**src/rtl/dpe_pkg.sv**
```systemverilog
// Shared types and constants for the dot-product engine: FSM state encoding,
// address step sizes and the sign-extension helper used by the MAC.
package dpe_pkg;

  typedef enum logic [3:0] {
    S_IDLE,
    S_ISSUE_A,
    S_WAIT_A,
    S_ISSUE_B,
    S_WAIT_B,
    S_MUL,
    S_ACC,
    S_WR_LO,
    S_WAIT_LO,
    S_WR_HI,
    S_WAIT_HI,
    S_FIN
  } dpe_state_e;

  localparam logic [31:0] WORD_BYTES = 32'd4;
  localparam logic [31:0] RES_HI_OFS = 32'd4;

  function automatic logic [63:0] sext64(input logic [31:0] v);
    return {{32{v[31]}}, v};
  endfunction

endpackage

```
**src/rtl/dot_product_engine_if.sv**
```systemverilog
// Request/response bus between the dot-product engine and axi_adapter:
// single-word read and write requests, each answered by a one-cycle response pulse.
interface dot_product_engine_if;
  logic        read_req;
  logic [31:0] read_addr;
  logic [31:0] read_data;
  logic        read_data_valid;
  logic        write_req;
  logic [31:0] write_addr;
  logic [31:0] write_data;
  logic        write_done;

  modport master (
    output read_req, read_addr, write_req, write_addr, write_data,
    input  read_data, read_data_valid, write_done
  );

  modport slave (
    input  read_req, read_addr, write_req, write_addr, write_data,
    output read_data, read_data_valid, write_done
  );
endinterface

```
**src/rtl/dpe_mac.sv**
```systemverilog
// Registered signed 32x32 multiply followed by a 64-bit wrapping accumulate,
// kept in its own module so the multiplier maps cleanly onto DSP blocks.
module dpe_mac
  import dpe_pkg::*;
(
  input  logic        clk,
  input  logic        reset,
  input  logic        clr,
  input  logic        mul_en,
  input  logic        acc_en,
  input  logic [31:0] a,
  input  logic [31:0] b,
  output logic [63:0] acc
);

  logic [63:0] prod_q, prod_d;
  logic [63:0] acc_q, acc_d;

  always_comb begin
    prod_d = prod_q;
    acc_d  = acc_q;
    // Low 64 bits of the product of sign-extended operands equal the signed product.
    if (mul_en) begin
      prod_d = sext64(a) * sext64(b);
    end
    if (clr) begin
      acc_d = '0;
    end else if (acc_en) begin
      acc_d = acc_q + prod_q;
    end
  end

  always_ff @(posedge clk or posedge reset) begin
    if (reset) begin
      prod_q <= '0;
      acc_q  <= '0;
    end else begin
      prod_q <= prod_d;
      acc_q  <= acc_d;
    end
  end

  assign acc = acc_q;

endmodule

```
**src/rtl/dot_product_engine.sv**
```systemverilog
// Sequencer that fetches A[i] and B[i] one word at a time through the adapter,
// accumulates their signed products and writes the 64-bit sum back as two words.
module dot_product_engine
  import dpe_pkg::*;
#(
  parameter int LEN_W = 16,
  parameter int ACC_W = 64
) (
  input  logic             clk,
  input  logic             reset,
  input  logic             start,
  input  logic [31:0]      a_base,
  input  logic [31:0]      b_base,
  input  logic [31:0]      res_addr,
  input  logic [LEN_W-1:0] vec_len,
  output logic             busy,
  output logic             done,
  output logic [ACC_W-1:0] result,
  dot_product_engine_if.master adp
);

  dpe_state_e       state_q, state_d;
  logic [31:0]      pa_q, pa_d;
  logic [31:0]      pb_q, pb_d;
  logic [31:0]      res_addr_q, res_addr_d;
  logic [LEN_W-1:0] cnt_q, cnt_d;
  logic [31:0]      opa_q, opa_d;
  logic [31:0]      opb_q, opb_d;
  logic             busy_q, busy_d;
  logic             done_q, done_d;
  logic [ACC_W-1:0] result_q, result_d;
  logic             read_req_q, read_req_d;
  logic [31:0]      read_addr_q, read_addr_d;
  logic             write_req_q, write_req_d;
  logic [31:0]      write_addr_q, write_addr_d;
  logic [31:0]      write_data_q, write_data_d;

  logic             mac_clr, mul_en, acc_en;
  logic [63:0]      acc;

  dpe_mac u_mac (
    .clk    (clk),
    .reset  (reset),
    .clr    (mac_clr),
    .mul_en (mul_en),
    .acc_en (acc_en),
    .a      (opa_q),
    .b      (opb_q),
    .acc    (acc)
  );

  always_comb begin
    state_d      = state_q;
    pa_d         = pa_q;
    pb_d         = pb_q;
    res_addr_d   = res_addr_q;
    cnt_d        = cnt_q;
    opa_d        = opa_q;
    opb_d        = opb_q;
    busy_d       = busy_q;
    done_d       = 1'b0;
    result_d     = result_q;
    read_req_d   = 1'b0;
    read_addr_d  = read_addr_q;
    write_req_d  = 1'b0;
    write_addr_d = write_addr_q;
    write_data_d = write_data_q;
    mac_clr      = 1'b0;
    mul_en       = 1'b0;
    acc_en       = 1'b0;

    case (state_q)
      S_IDLE: begin
        if (start) begin
          pa_d       = a_base;
          pb_d       = b_base;
          res_addr_d = res_addr;
          cnt_d      = vec_len;
          busy_d     = 1'b1;
          mac_clr    = 1'b1;
          state_d    = (vec_len != '0) ? S_ISSUE_A : S_WR_LO;
        end
      end
      S_ISSUE_A: begin
        read_req_d  = 1'b1;
        read_addr_d = pa_q;
        state_d     = S_WAIT_A;
      end
      S_WAIT_A: begin
        if (adp.read_data_valid) begin
          opa_d   = adp.read_data;
          state_d = S_ISSUE_B;
        end
      end
      S_ISSUE_B: begin
        read_req_d  = 1'b1;
        read_addr_d = pb_q;
        state_d     = S_WAIT_B;
      end
      S_WAIT_B: begin
        if (adp.read_data_valid) begin
          opb_d   = adp.read_data;
          state_d = S_MUL;
        end
      end
      S_MUL: begin
        mul_en  = 1'b1;
        state_d = S_ACC;
      end
      S_ACC: begin
        // The product registered in MUL is folded in here, so WR_LO sees the final sum.
        acc_en  = 1'b1;
        pa_d    = pa_q + WORD_BYTES;
        pb_d    = pb_q + WORD_BYTES;
        cnt_d   = cnt_q - LEN_W'(1);
        state_d = (cnt_q == LEN_W'(1)) ? S_WR_LO : S_ISSUE_A;
      end
      S_WR_LO: begin
        write_req_d  = 1'b1;
        write_addr_d = res_addr_q;
        write_data_d = acc[31:0];
        state_d      = S_WAIT_LO;
      end
      S_WAIT_LO: begin
        if (adp.write_done) begin
          state_d = S_WR_HI;
        end
      end
      S_WR_HI: begin
        write_req_d  = 1'b1;
        write_addr_d = res_addr_q + RES_HI_OFS;
        write_data_d = acc[63:32];
        state_d      = S_WAIT_HI;
      end
      S_WAIT_HI: begin
        if (adp.write_done) begin
          state_d = S_FIN;
        end
      end
      S_FIN: begin
        result_d = acc;
        done_d   = 1'b1;
        busy_d   = 1'b0;
        state_d  = S_IDLE;
      end
      default: begin
        state_d = S_IDLE;
      end
    endcase
  end

  always_ff @(posedge clk or posedge reset) begin
    if (reset) begin
      state_q      <= S_IDLE;
      pa_q         <= '0;
      pb_q         <= '0;
      res_addr_q   <= '0;
      cnt_q        <= '0;
      opa_q        <= '0;
      opb_q        <= '0;
      busy_q       <= 1'b0;
      done_q       <= 1'b0;
      result_q     <= '0;
      read_req_q   <= 1'b0;
      read_addr_q  <= '0;
      write_req_q  <= 1'b0;
      write_addr_q <= '0;
      write_data_q <= '0;
    end else begin
      state_q      <= state_d;
      pa_q         <= pa_d;
      pb_q         <= pb_d;
      res_addr_q   <= res_addr_d;
      cnt_q        <= cnt_d;
      opa_q        <= opa_d;
      opb_q        <= opb_d;
      busy_q       <= busy_d;
      done_q       <= done_d;
      result_q     <= result_d;
      read_req_q   <= read_req_d;
      read_addr_q  <= read_addr_d;
      write_req_q  <= write_req_d;
      write_addr_q <= write_addr_d;
      write_data_q <= write_data_d;
    end
  end

  assign busy           = busy_q;
  assign done           = done_q;
  assign result         = result_q;
  assign adp.read_req   = read_req_q;
  assign adp.read_addr  = read_addr_q;
  assign adp.write_req  = write_req_q;
  assign adp.write_addr = write_addr_q;
  assign adp.write_data = write_data_q;

endmodule

```
**src/flat_wrapper.sv**
```systemverilog
// flat-port wrapper written by rule: the top's interface ports become plain ports
module dot_product_engine_flat import dpe_pkg::*;
#(
  parameter int LEN_W = 16,
  parameter int ACC_W = 64
)
  (clk, reset, start, a_base, b_base, res_addr, vec_len, busy, done, result, adp_read_req, adp_read_addr, adp_write_req, adp_write_addr, adp_write_data, adp_read_data, adp_read_data_valid, adp_write_done);
  dot_product_engine_if adp_i ();
  input  logic clk;
  input  logic reset;
  input  logic start;
  input  logic [31:0] a_base;
  input  logic [31:0] b_base;
  input  logic [31:0] res_addr;
  input  logic [LEN_W-1:0] vec_len;
  output logic busy;
  output logic done;
  output logic [ACC_W-1:0] result;
  output wire logic [$bits(adp_i.read_req)-1:0] adp_read_req;
  output wire logic [$bits(adp_i.read_addr)-1:0] adp_read_addr;
  output wire logic [$bits(adp_i.write_req)-1:0] adp_write_req;
  output wire logic [$bits(adp_i.write_addr)-1:0] adp_write_addr;
  output wire logic [$bits(adp_i.write_data)-1:0] adp_write_data;
  input wire logic [$bits(adp_i.read_data)-1:0] adp_read_data;
  input wire logic [$bits(adp_i.read_data_valid)-1:0] adp_read_data_valid;
  input wire logic [$bits(adp_i.write_done)-1:0] adp_write_done;
  assign adp_read_req = adp_i.read_req;
  assign adp_read_addr = adp_i.read_addr;
  assign adp_write_req = adp_i.write_req;
  assign adp_write_addr = adp_i.write_addr;
  assign adp_write_data = adp_i.write_data;
  assign adp_i.read_data = adp_read_data;
  assign adp_i.read_data_valid = adp_read_data_valid;
  assign adp_i.write_done = adp_write_done;
  dot_product_engine #(.LEN_W(LEN_W), .ACC_W(ACC_W)) u_core (.clk(clk), .reset(reset), .start(start), .a_base(a_base), .b_base(b_base), .res_addr(res_addr), .vec_len(vec_len), .busy(busy), .done(done), .result(result), .adp(adp_i));
endmodule
```
**config.mk**
```make
export PLATFORM = ihp-sg13g2
export DESIGN_NAME = dot_product_engine_flat
export DESIGN_NICKNAME = d
export VERILOG_FILES = /design/src/rtl/dpe_pkg.sv /design/src/rtl/dot_product_engine_if.sv /design/src/rtl/dpe_mac.sv /design/src/rtl/dot_product_engine.sv /design/src/flat_wrapper.sv
export SDC_FILE = /design/constraint.sdc
export NUM_CORES = 2
export LEC_CHECK = 0
export BUFFER_PORTS_ARGS = -buffer_cell sg13g2_buf_2
export CAP_MARGIN = 0
export CELL_PAD_IN_SITES_DETAIL_PLACEMENT = 1
export CELL_PAD_IN_SITES_GLOBAL_PLACEMENT = 1
export CORE_ASPECT_RATIO = 0.8
export CORE_MARGIN = 35
export CORE_UTILIZATION = 54
export DETAILED_ROUTE_END_ITERATION = 10
export PLACE_DENSITY = 0.95
export SETUP_SLACK_MARGIN = 0.3
export SLEW_MARGIN = 5
export SYNTH_ARGS = -nofsm -noshare
export SYNTH_HDL_FRONTEND = slang
export SYNTH_SLANG_ARGS = --single-unit
```
**constraint.sdc**
```tcl
create_clock -name clk -period 25.1 [get_ports clk]
set_clock_uncertainty 0.1 [all_clocks]
set_input_delay 0 -clock clk [delete_from_list [all_inputs] [get_ports clk]]
set_output_delay 0 -clock clk [all_outputs]
set_load 0.02 [all_outputs]
```
* Word-level counts from Yosys, hierarchy flattened *
Cells that the tools add are included.

word-level totals
  register bits = 472

cells by class
  reduce and logical (&&, ||, !) cells = 15
  multiply operators = 1
  add/sub/neg operators = 5
  multiplexer cells = 28
  equality and inequality tests = 17

operator list
  operator               count
  $pmux 32 s2            5
  $mux 64                2
  $add 32x3->32 const B  3
  $add 64x64->64         1
  $mul 32x32->64         1
  $mux 32                2
  $pmux 4 s11            1
  $pmux 16 s2            1
  $mux 4                 5
  $eq 16x1->1 const B    1
  $eq 4x3->1 const B     4
  $eq 4x4->1 const B     4
  $mux 16                1
  $reduce_bool 16->1     1
  $sub 16x1->16 const B  1
  $ne 2x2->1 const B     5
  $reduce_and 2->1       5
  $reduce_bool 2->1      5
  $eq 4x2->1 const B     2
  $mux 1                 8
  $mux 3                 2
  $reduce_and 5->1       1
  $eq 4x1->1 const B     1
  $logic_not 4->1        1
  other kinds (2)        3

* Depth between registers and ports, before layout *
  depth in word-level cells = 4
  gate-level depth with buffers = 46

* Modules after synthesis *
Synthesis repeated with hierarchy kept, for this count alone.

second synthesis, totals
  cell total of the unflattened synthesis = 11912
  area, all modules = 142060.9 um^2

by module, submodules not included
  module              area an instance (um^2)  cells an instance  times used
  dpe_mac             112603.4                 10425              1
  dot_product_engine  29457.5                  1487               1

* Worst setup path after synthesis *
OpenSTA, ideal clock, no wires.

  path kind = register -> register
  from = register u_core.opb_q[3]
  to = register u_core.u_mac.prod_q[62]
  clock period less this slack = 4.986 ns
  arrival = 4.762 ns
  buffers on the path = 9
  path slack = 20.114 ns
  stages on the path, launching flop included = 43
  library setup time = 0.123 ns
  cell sequence = dfrbpq_1 > buf_16 > buf_16 > buf_16 > buf_16 > nand4_1 > o21ai_1 > xor2_1 > xnor2_1 > xor2_1 > xor2_1 > a221oi_1 > or4_1 > buf_1 > or4_1 > mux2_1 > a221oi_1 > buf_1 > [... 7 more ...] > a21o_1 > a21o_1 > and4_1 > a22oi_1 > a21o_1 > buf_4 > o21ai_1 > nand4_1 > a21o_1 > a221oi_1 > o21ai_1 > a221oi_1 > o21ai_1 > a21oi_2 > o21ai_1 > a21oi_2 > xor2_1 > o21ai_1

on the way
  cells in the longest elaborated chain, start to end = 1

RTL lines
  item                      RTL line                   source
  start: declaration        dot_product_engine.sv:28   logic [31:0] opb_q, opb_d;
  start signal: assignment  dot_product_engine.sv:176  opb_q <= opb_d;
  $mul 32x32->64            dpe_mac.sv:24              prod_d = sext64(a) * sext64(b);
  end signal: assignment    dpe_mac.sv:38              prod_q <= prod_d;
  end: declaration          dpe_mac.sv:16              logic [63:0] prod_q, prod_d;

Every way passes these cells.
A chain may end at the register's enable or synchronous reset.

* Worst setup path in the final report *
  from = register u_core.opb_q[4]
  to = register u_core.u_mac.prod_q[61]

The elaborated chain is that of the path after synthesis.

==> results.toml <==
[outcome]
outcome = "finished, violations left"
violations = "max-fanout violations"

[clock_tree]
htreeDepth = 4
clkTransAtPathRegs_ps = 30
cts_inserted_buffers = 77
clock_sinks = 472
cts_post_setup_buffers_inserted = 0
clock_latency_ps = 390
cts_root_buf = "buf_16"
cts_tree = "done"
clk_path_buf_depth = 3

[synthesis]
yosys.area_share.xor_xnor_pct = 22.8
synth_flop_cell = "dfrbpq_1"
syn_nets = 12000
syn_inst = 11900
ys_seq_area_share_pct = 16.5
synth-simple-area-share_pct = 26.5
yosys-top-cells-area = "xnor2_1 (17%), dfrbpq_1 (16%), nand2_1 (10%)"
avgSynthCellArea_um2 = 11.8
ys_seq_elements = 472
synth_compound_area_share_pct = 18.7
yosysTopAreaCell = "xnor2_1"
synthMuxAreaShare_pct = 2.78
yosysWarnings = 1
synth_top_area_share_pct = 16.7
synth_comb_area_leader = "simple AND/OR/NAND/NOR gates"
ys_types = 38
syn_area_um2 = 140000

[critical_path]
r2r_cells = 35
slowest_stage = "a221oi_1"
crit_cells = 35
critPathMostFrequentCell = "o21ai_1"
path_class = "reg -> reg"
crit_family = "compound AO/OA/AOI/OAI gates"
end_kind = "register"
critPathRequiredTime_ps = 25200
cpPeakStageDelay_ps = 520
start_kind = "register"
path_max_fanout = 8
crit_buf_inv = 2
arrival_ps = 7830

[sta]
finalMaxSlewViolations = 0
rsz0062_at_grt = "no"
period_share_pct = 30.8
setup_violations = 0
slew_headroom_pct = 38.2
fin_crit_ps = 7730
worstMarginPinSlew_ps = 1550
timing.fmax_mhz = 129
fin_setup_tns_ps = 0
drv_fanout = 1
finalHoldViolations = 0

[floorplan]
die_width_um = 640
initial_core_util_pct = 54.8
design.core.area_um2 = 256000
io_pins = 313
tapcell.inserted = 0
placementRows = 119
dieHeight_um = 526
fp.dieArea_um2 = 337000

[routing]
via_count = 88300
drt-total-wl_um = 454000
wl_per_cell_um = 38.4
drc = 0
metal4_length_um = 63500
metal2_length_um = 203000
drt_iter0_drc = 9022
via_per_inst = 7.47
dr_wl_metal3_um = 184000
ant_nets = 0
first_pass_iters = 5

[place]
place.gp.congestion = 0.554
portBuffers = 312
dp_hpwl_um = 320000

[finish]
finalNetCount = 12000
synthToLayoutAreaGrowth_pct = 0.262
drive_gt1_share_pct = 3.58
insertedDiodeCount = 0
fillers = 19400

[flow_run]
cap_violations = 0

[grt]
grt_pass1_wl_um = 640000
grt_pass1_vias = 81800
overflow = 0
grt_max_degree = 17
grt_use_metal3_pct = 23.8
grt-busiest-layer = "Metal2"
use_metal2_pct = 37.8
antenna_found_initial = 4
grt_use_metal4_pct = 3.44
grt_usage_pct = 15.9

[min_path]
holdCritPathClass = "in -> reg"
hold_path_depth = 3
[cell usage in the layout (no fill, tap or decap), types with 12 or more instances in the layout]
master         synthesis  routed
o21ai_1             1270    1270
or2_1                246     246
nor2b_1              126     126
a221oi_1              83      83
or3_1                 68      68
inv_1                303     305
dfrbpq_1             472     472
and2_1               327     327
buf_1               1032     850
mux2_1               213     213
xor2_1               588     588
xnor2_1             1613    1613
nand2_1             2013    2013
and3_1                71      71
buf_16                24      81
nor4_1                38      38
or4_1                 12      12
buf_2                187     312
a22oi_1              329     329
dlygate4sd3_1          0     240
nor3_1               113     113
a21o_1               292     292
nand2b_1             197     197
nand3b_1              29      29
and4_1                39      39
nand4_1              221     221
a21oi_1              667     667
nand3_1              237     237
nor2_1               739     739
[cell usage after synthesis, types with 213 or more instances]
cell type	n
or2_1	246
and2_1	327
a22oi_1	329
nand4_1	221
xor2_1	588
a21oi_1	667
a21o_1	292
mux2_1	213
dfrbpq_1	472
inv_1	303
nand2_1	2013
nor2_1	739
nand3_1	237
xnor2_1	1613
o21ai_1	1270
buf_1	1032
[stage by stage]
| step | setup slack [ps] | area [um2] | hold WS [ps] | util, % | instances |
|---|---|---|---|---|---|
| floorplan | 16860 | 140000 | -4.43 | - | 11900 |
| global placement | 18050 | 133000 | 65.0 | 51.9 | 11500 |
| detailed placement | 17800 | 133000 | 72.3 | 51.9 | 11500 |
| CTS | 17830 | 141000 | 0.784 | 54.8 | 11800 |
| global route | 16830 | 141000 | 10.1 | 54.9 | 11800 |
| finish | 17370 | 141000 | 112 | 54.9 | 11800 |
[path summary, 6_finish.rpt]
path	from	to	slack [ps]
max	u_core.opb_q[4]	u_core.u_mac.prod_q[61]	17370
min	adp_read_data[27]	u_core.opa_q[27]	110
max reg2reg	u_core.opb_q[4]	u_core.u_mac.prod_q[61]	17370
min reg2reg	u_core.adp.write_addr[10]	u_core.adp.write_addr[10]	200
max in group asynchronous	reset	u_core.res_addr_q[0]	22050
min in group asynchronous	reset	u_core.pb_q[10]	130
[area by class of cell]
cell class	instances	area (um2)	area share [%]
clock buffers	83	3720	2.65
clock inverters	2	10.9	0.00774
inverters	303	1650	1.17
multi-input cells	9560	99300	70.6
flip-flops and latches	472	23100	16.4
repair buffers	1402	12900	9.18
[what timing repair did]
item                                    in CTS  in global routing
gates resized for setup                      0                  0
hold buffers                               232                  8
hold endpoints to repair                   181                 11
endpoints found under the setup margin       0                  0
[worst min-delay path, stage by stage]
cell,delay [ps]
dlygate4sd3_1,340
buf_2,80
mux2_1,90
[per-layer routing]
layer	vias up	part of all wire [%]
Metal1	38900	-
Metal2	41700	45
Metal3	7257	41
Metal4	396	14
Metal5	-	0.72
[flip-flops by register name (all words and copies together) (netlist names), 32 cells and up]
register and flops:
u_core.result 64, u_core.u_mac.acc 64, u_core.u_mac.prod_q 64, u_core.adp.read_addr 32, u_core.adp.write_addr 32, u_core.adp.write_data 32
u_core.opa_q 32, u_core.opb_q 32, u_core.pa_q 32, u_core.pb_q 32, u_core.res_addr_q 32
[cell families after synthesis]
family,count (synthesis)
and+or+nand+nor,4493
AOI/OAI and AO/OA,2652
xor gates and xnor gates,2201
buffers and inverters,1858
DFF,472
muxes,214
Power is left out: the tool's default activity adds up to more than one toggle a clock period on the data nets, which glitch-free logic cannot reach.
